**src/rtl/serial_adder_seq.sv**
```systemverilog
// serial_adder_seq
//   Bit-serial ripple adder. Accepts an operand pair over a valid/ready
//   handshake, adds one bit per enabled cycle (LSB first) through a
//   sum/carry cell with a registered carry, then presents the WIDTH-bit
//   sum and carry-out over a second valid/ready handshake.
//
// Ports
//   clk        clock, rising edge
//   rst        synchronous active-high reset
//   ena        tile enable; low freezes all state
//   in_valid   operand pair offered
//   in_ready   block accepts operands (IDLE only)
//   a, b       operands, sampled on accept
//   out_valid  result available (DONE only)
//   out_ready  consumer takes result
//   sum        (a + b) mod 2^WIDTH
//   cout       carry out of bit WIDTH-1
//   busy       high in SHIFT or DONE
module serial_adder_seq #(
  parameter int WIDTH = 8
) (
  input  logic             clk,
  input  logic             rst,
  input  logic             ena,
  input  logic             in_valid,
  output logic             in_ready,
  input  logic [WIDTH-1:0] a,
  input  logic [WIDTH-1:0] b,
  output logic             out_valid,
  input  logic             out_ready,
  output logic [WIDTH-1:0] sum,
  output logic             cout,
  output logic             busy
);

  localparam int CW = $clog2(WIDTH + 1);

  typedef enum logic [1:0] {IDLE, SHIFT, DONE} state_t;

  state_t           state;
  logic [WIDTH-1:0] a_sh;
  logic [WIDTH-1:0] b_sh;
  logic [WIDTH-1:0] sum_sh;
  logic             carry;
  logic [CW-1:0]    cnt;

  // Sum/carry cell: half-adder of the operand bits chained with the
  // registered carry.
  logic hs;
  logic s_bit;
  logic c_next;
  assign hs     = a_sh[0] ^ b_sh[0];
  assign s_bit  = hs ^ carry;
  assign c_next = (a_sh[0] & b_sh[0]) | (carry & hs);

  always_ff @(posedge clk) begin
    if (rst) begin
      state  <= IDLE;
      a_sh   <= '0;
      b_sh   <= '0;
      sum_sh <= '0;
      carry  <= 1'b0;
      cnt    <= '0;
    end else if (ena) begin
      case (state)
        IDLE: begin
          if (in_valid) begin
            a_sh   <= a;
            b_sh   <= b;
            sum_sh <= '0;
            carry  <= 1'b0;
            cnt    <= '0;
            state  <= SHIFT;
          end
        end
        SHIFT: begin
          carry  <= c_next;
          // Sum bits enter at the MSB and drift down, so after WIDTH
          // shifts bit 0 sits at sum_sh[0].
          sum_sh <= {s_bit, sum_sh[WIDTH-1:1]};
          a_sh   <= {1'b0, a_sh[WIDTH-1:1]};
          b_sh   <= {1'b0, b_sh[WIDTH-1:1]};
          cnt    <= cnt + CW'(1);
          if (cnt == CW'(WIDTH - 1)) state <= DONE;
        end
        DONE: begin
          if (out_ready) state <= IDLE;
        end
        default: state <= IDLE;
      endcase
    end
  end

  // Outputs decode straight from registers; no input-to-output path.
  assign in_ready  = (state == IDLE);
  assign out_valid = (state == DONE);
  assign busy      = (state == SHIFT) || (state == DONE);
  assign sum       = sum_sh;
  assign cout      = carry;

endmodule

```
**config.mk**
```make
export PLATFORM = asap7
export DESIGN_NAME = serial_adder_seq
export DESIGN_NICKNAME = d
export VERILOG_FILES = /design/src/rtl/serial_adder_seq.sv
export SDC_FILE = /design/constraint.sdc
export NUM_CORES = 1
export LEC_CHECK = 0
export BUFFER_PORTS_ARGS = -buffer_cell BUFx2_ASAP7_75t_R
export CORE_MARGIN = 1.5
export CORE_UTILIZATION = 50
export CORNER = BC
export DETAILED_ROUTE_END_ITERATION = 8
export PLACE_DENSITY = 0.83
export SLEW_MARGIN = 20
export SYNTH_ARGS = -nofsm -noshare
export SYNTH_HDL_FRONTEND = slang
export SYNTH_SLANG_ARGS = --single-unit
```
**constraint.sdc**
```tcl
# times in ps, capacitances in fF
create_clock -name clk -period 170 [get_ports clk]
set_input_delay 8.5 -clock clk [delete_from_list [all_inputs] [get_ports clk]]
set_output_delay 8.5 -clock clk [all_outputs]
set_load 5 [all_outputs]
```
==> summary.txt, run 1 <==
Run status
  – Status: finished clean

Synthesis
  – Synth cell types: 27
  – Adder-Cell Fraction of Synth Area: less than 1%
  – Cells after synthesis: 164
  – Part of the Yosys area used for sequential elements: around two fifths
  – Main combinational cell family by area after synthesis: compound AO/OA/AOI/OAI gates
  – Compound-cell area share of the yosys netlist: 36.43%
  – Most used DFF post-synth: DFFHQNx1
  – Simple-Gate Fraction of Synth Area: about an eighth
  – Register bit count reported by yosys: 31
  – Synth area leaders: DFFHQNx1 39%, AOI211x1 9.2%, OA211x2 8.1%
  – Synth area leader: DFFHQNx1
  – Syn Area/Cell: 0.1398 µm²
  – Syn Nets: around 190
  – XOR/XNOR Fraction of Synth Area: 0.6993%
  – Synth async-reset ratio: 0%
  – Top cell type's share of synthesized area: 39.42%
  – Mapped cell area: 22.93 µm²
  – YS warnings: 1

Power and ir drop
  – Worst IR Drop VDD: 0.004623 V
  – Static Leak: 15.74 nW
  – Total power: between 0.6 and 0.7 mW
  – Power per standard cell area: between 20000 and 25000 nW/µm²

Critical path
  – CP bufs+invs: 2
  – CP top delay family: flip-flops
  – CP endpoint kind: output port
  – Crit path max fanout: 11
  – WP data arrival: between 150 and 200 ps
  – CP Class: reg -> out
  – Req. time, crit path: about 160 ps
  – CP peak stage delay: roughly 52 ps
  – Crit-path slowest cell: DFFHQNx2
  – Reg-to-reg setup timing slack: about 5.8 ps
  – Startpoint class of the critical path: flip-flop
  – Critical-path cell list: BUFx6f, XOR2x2, BUFx2

Timing
  – Clock skew: 3.850 ps
  – Final Cycle Share: between 90% and 100%
  – Min Tclk post-route: 165.1 ps
  – Final-report hold violation count: 0
  – Fmax achieved: between 6 and 7 GHz
  – Final setup viols: 0
  – TNS Setup: 0 ps
  – Worst slew margin: 78.86%
  – Measured slew at the worst slew-check pin: roughly 68 ps
  – Slew Limit Fails: 0
  – RSZ-0062 raised after global routing: false

Routing
  – Via count: 1626
  – Avg WL per Cell: around 1.7 µm
  – Drt first pass iters: 2
  – WL final: 435 µm
  – Post-route ant nets: 0
  – Vias per inst: 6.302
  – Drc violations: 0
  – Detailed Route Iter0 Violations: between 60 and 70

Floorplanning
  – Die Wd: a little under 10 µm
  – Height of the die: 9.772 µm
  – Die Area: roughly 95 µm²
  – # IOs: 33
  – Core area: ~44 µm²
  – Row cnt: 24
  – Starting Density: between 50% and 60%

Clock tree
  – CTS tree: done
  – CTS clk-pin slew, worst paths: roughly 24 ps
  – Clock Tree Root: BUFx2
  – Max Root-Sink Buffers: 2
  – H-tree depth: 2
  – Clock latency on the worst-skew pair: ~38 ps
  – Clock sink count: 31
  – CTS buffer count: 5

Cells and area
  – Core Util, Final: between 60% and 70%
  – Footprint of the multi-input gates: around 12 µm²
  – Filler instances: between 200 and 250
  – Share of cells above drive strength 1: a little under half
  – Diodes inserted: 0
  – Area Overhead vs Synth: 22.19%
  – Nets: approximately 230
  – FF+latch area: approximately 9.1 µm²
  – Non-Filler Instances: 258

Global route
  – Number of global-route vias before repair: ~1.6k
  – GRT Overall Usage: 5.673%
  – Largest net degree at the start of global routing: 21
  – First-pass GRT wire length: 730 µm
  – Grt ovf: 0

Run
  – Max cap viols: 0

Placement
  – DP HPWL: roughly 310 µm
  – PortBufs: 32
  – Placed cells: 237
  – Final GP Congestion: a little over 0.5

Min path
  – Hold crit path type: in -> reg
-- what timing repair did --
action	in CTS	in global routing
setup endpoints to repair	2	2
hold endpoints to repair	12	0
gates cloned	1	0
setup buffers	0	0
hold buffers	12	0
resized for setup	3	2
-- sequential cells by signal (all words and copies together), names as in the netlist --
signal,count
sum,8
a_sh,8
cnt,4
cout,1
state,2
b_sh,8
-- placed cells by master (no fill, tap or decap), types with 4 or more instances in the layout --
cell type  count
AO21x1         9
BUFx2         50
BUFx6f         4
AOI21x1        4
OAI21x1       13
AOI211x1      12
OAI22x1        9
DFFHQNx1      30
INVx1         18
NAND2x1        6
OA211x2       16
AND2x2        14
BUFx3          4
-- synthesized netlist by cell type (all sizes together), types with 2 or more instances --
master and n:
AND2 14, AND3 2, AND5 2, AO21 9
AOI21 4, AOI211 12, BUF 15, DFFHQN 31
INV 20, NAND2 6, OA211 16, OAI21 13
OAI22 9, OR2 2, OR3 2
-- worst reg2reg max path, stage by stage, from the launching register on --
cell and delay (ps):
DFFHQNx1 47, OA211x2 53, OA211x2 41, AOI211x1 11
-- cell families after synthesis --
family,count (synthesis)
fa+ha+maj,1
buf+inv,35
flops,31
compound gates,65
simple gates,31
xor+xnor,1
-- power breakdown --
part	internal (mW)	total [mW]	switching, mW
Combinational	0.0515	0.109	0.0573
Clock	0.0963	0.193	0.0970
Sequential	0.291	0.302	0.0108
-- metal layers --
layer	global-route usage [%]	wire length [µm]	vias up
M3	11.18	204	81
M6	0	0	0
M7	0	0	-
M4	2.706	40	11
M2	12.23	180	870
M1	-	-	664
M5	1.465	9	0
-- worst paths after layout --
| kind | start | end | cells past startpoint |
|---|---|---|---|
| worst min register to register | a_sh[4] | a_sh[4] | 1 |
| worst max register to register | state[1] | b_sh[2] | 3 |
| worst max-delay path | state[0] | busy | 3 |
| worst min-delay path | rst | a_sh[0] | 3 |
-- cell type report --
cell class                 count  area share [%]
sequential                    31           32.31
timing repair buffer          53           15.04
multi-input combinational     98           41.42
tap                           48           4.995
clock inverter                 1          0.2601
clock buffer                   7           2.549
inverter                      20           3.434
-- stage by stage --
stage	setup WS, ps	cell area, µm²	hold WS (ps)
2_1_floorplan	10.14	22.93	21.74
3_3_place_gp	8.699	26.17	38.70
3_5_place_dp	6.317	26.17	38.81
4_1_cts	1.971	27.95	1.010
5_1_grt	0.2442	28.02	1.536
6_report	4.863	28.02	1.787
Note: power is estimated with default switching activity, not from simulation.
==> inputs of run 2 (changes only) <==
- CTS_BUF_LIST: not set -> BUFx8_ASAP7_75t_R
- PLACE_DENSITY: 0.83 -> 0.86
- clock period: 170 -> 143 ps (I/O delays scaled with it)
==> summary.txt, run 2 (synthesis results as in run 1) <==
Cells and area
  – Nets: 252 (was 231)
  – Commonest non-fill, non-tap cell in the layout: BUFx2 (unchanged)
  – Non-Filler Instances: 278 (was 258)
  – Area Overhead vs Synth: 38.84% (was 22.19%)
  – Core Util, Final: 72.80% (was 64.07%)
  – Share of cells above drive strength 1: 52.61% (was 46.67%)
  – Most frequent cells in the layout: 33 x BUFx2, 31 x DFFHQNx1, 21 x BUFx6f (was 50 x BUFx2, 30 x DFFHQNx1, 18 x INVx1)
  – Diodes inserted: 0 (unchanged)

Routing
  – Vias per inst: 6.547 (was 6.302)
  – WL final: 537 µm (was 435 µm)
  – Drt first pass iters: 4 (was 2)
  – Detailed Route Iter0 Violations: 45 (was 61)
  – Drc violations: 0 (unchanged)
  – Post-route ant nets: 0 (unchanged)
  – Via count: 1820 (was 1626)
  – Avg WL per Cell: 1.932 µm (was 1.686 µm)

Floorplanning
  – Starting Density: 52.43% (unchanged)
  – Core area: 43.74 µm² (unchanged)
  – Height of the die: 9.772 µm (unchanged)
  – Die Area: 95.49 µm² (unchanged)
  – Row cnt: 24 (unchanged)
  – # IOs: 33 (unchanged)
  – Die Wd: 9.772 µm (unchanged)

Run
  – Max cap viols: 0 (unchanged)

Clock tree
  – CTS buffer count: 5 (unchanged)
  – H-tree depth: 2 (unchanged)
  – Clock Tree Root: BUFx8 (was BUFx2)
  – Clock latency on the worst-skew pair: 35 ps (was 38 ps)
  – Clock sink count: 31 (unchanged)
  – Max Root-Sink Buffers: 2 (unchanged)
  – CTS clk-pin slew, worst paths: 10 ps (was 24 ps)
  – CTS tree: done (unchanged)

Critical path
  – CP top delay family: buffers and inverters (was flip-flops)
  – Critical-path cell list: BUFx3, BUFx12f, XOR2x2, BUFx6f (was BUFx6f, XOR2x2, BUFx2)
  – Crit-path slowest cell: DFFHQNx1 (was DFFHQNx2)
  – CP Class: reg -> out (unchanged)
  – CP peak stage delay: 39 ps (was 52 ps)
  – Reg-to-reg setup timing slack: -9 ps (was 6 ps)
  – Crit path max fanout: 6 (was 11)
  – CP endpoint kind: output port (unchanged)
  – Startpoint class of the critical path: flip-flop (unchanged)
  – Req. time, crit path: 136 ps (was 162 ps)
  – CP bufs+invs: 3 (was 2)
  – WP data arrival: 147 ps (was 157 ps)

Power and ir drop
  – Total power: 0.8461 mW (was 0.6040 mW)
  – Cell internal pwr: 0.6353 mW (was 0.4388 mW)
  – Worst IR Drop VDD: 0.008991 V (was 0.004623 V)
  – Sw power: 0.2108 mW (was 0.1651 mW)
  – Static Leak: 21.20 nW (was 15.74 nW)
  – Power per standard cell area: 26570 nW/µm² (was 21550 nW/µm²)
  – Switching share of power: 24.92% (was 27.34%)
  – Flop pwr share: 42.6% (was 50.0%)
  – Comb power frac: 21.0% (was 18.0%)
  – Clock Power Share: 36.4% (was 32.0%)

Timing
  – Final Hold Slack: -0.01513 ps (was 1.787 ps)
  – Measured slew at the worst slew-check pin: 68.77 ps (was 67.64 ps)
  – Final-report hold violation count: 1 (was 0)
  – Slew Limit Fails: 0 (unchanged)
  – RSZ-0062 raised after global routing: true (was false)
  – TNS Setup: -205.2 ps (was 0 ps)
  – Fin worst setup slack: -10.70 ps (was 4.863 ps)
  – Clock skew: 1.609 ps (was 3.850 ps)
  – Min Tclk post-route: about 150 ps
  – Fmax achieved: approximately 6.5 GHz
  – Final setup viols: 33 (was 0)
  – Final Cycle Share: 107.5%
  – Worst slew margin: 78.51% (was 78.86%)

Placement
  – DP HPWL: 336.3 µm (was 312.9 µm)
  – Final GP Congestion: 0.5036 (was 0.5083)
  – PortBufs: 32 (unchanged)
  – Placed cells: 250 (was 237)

Global route
  – GRT Overall Usage: 6.935% (was 5.673%)
  – Number of global-route vias before repair: 1729 (was 1592)
  – Largest net degree at the start of global routing: 18 (was 21)
  – First-pass GRT wire length: 852 µm (was 730 µm)
  – Grt ovf: 0 (unchanged)

Min path
  – Hold crit path type: in -> reg (unchanged)

Run status
  – Status: finished, violations left (was finished clean)
  – Violations in the final reports: hold timing, setup timing
-- run 2: cell types whose count changed in the layout (fill, tap and decap cells not counted), sizes merged --
cell	before	now
OA211	16	17
BUF	60	79
-- run 2: final timing paths --
check           start       to  depth (start not counted)
max          state[0]     busy                          4
min              b[1]  b_sh[1]                          4
max reg2reg  state[0]  a_sh[7]                          6
min reg2reg   a_sh[3]  a_sh[3]                          1
-- run 2: worst min-delay path: stages --
cell and delay [ps]:
BUFx2 11, OAI21x1 4, OA211x2 16, AOI211x1 7
-- run 2: layer usage --
metal	global-route usage, %	routed length (µm)	up-vias
M6	0	0	0
M1	-	-	708
M7	0	0	-
M2	13.76	184	976
M4	3.164	61	19
M3	14.58	275	117
M5	2.068	16	0
-- run 2: timing repair --
item	4_1_cts	5_1_grt
setup buffers	11	3
cloned	2	1
gates resized for setup	28	8
endpoints found under the hold margin	4	0
hold buffers	4	0
pin swaps	4	11
endpoints found under the setup margin	30	32
-- run 2: area by class of cell --
cell class,instances,area [µm²]
Clock buffer,6,1.050
Clock inverter,1,0.05832
Fill cell,184,11.90
Inverter,20,0.9331
Multi-Input combinational cell,99,12.00
Sequential cell,31,9.040
Tap cell,48,1.400
Timing Repair Buffer,73,7.363
-- run 2: per-stage QoR --
step / worst slack, ps / instance area, µm²
finish: -10.70 / 31.84
detailed placement: -10.16 / 27.54
global placement: -8.563 / 27.54
global route: -13.04 / 31.84
CTS: -7.935 / 31.19
floorplan: -16.86 / 23.08
-- run 2: power groups by stage --
stage / sequential, mW / combinational [mW] / clock, mW
floorplan: 0.368 / 0.103 / 0
global placement: 0.369 / 0.136 / 0
detailed placement: 0.369 / 0.138 / 0
CTS: 0.360 / 0.165 / 0.309
global route: 0.361 / 0.183 / 0.317
finish: 0.360 / 0.178 / 0.308
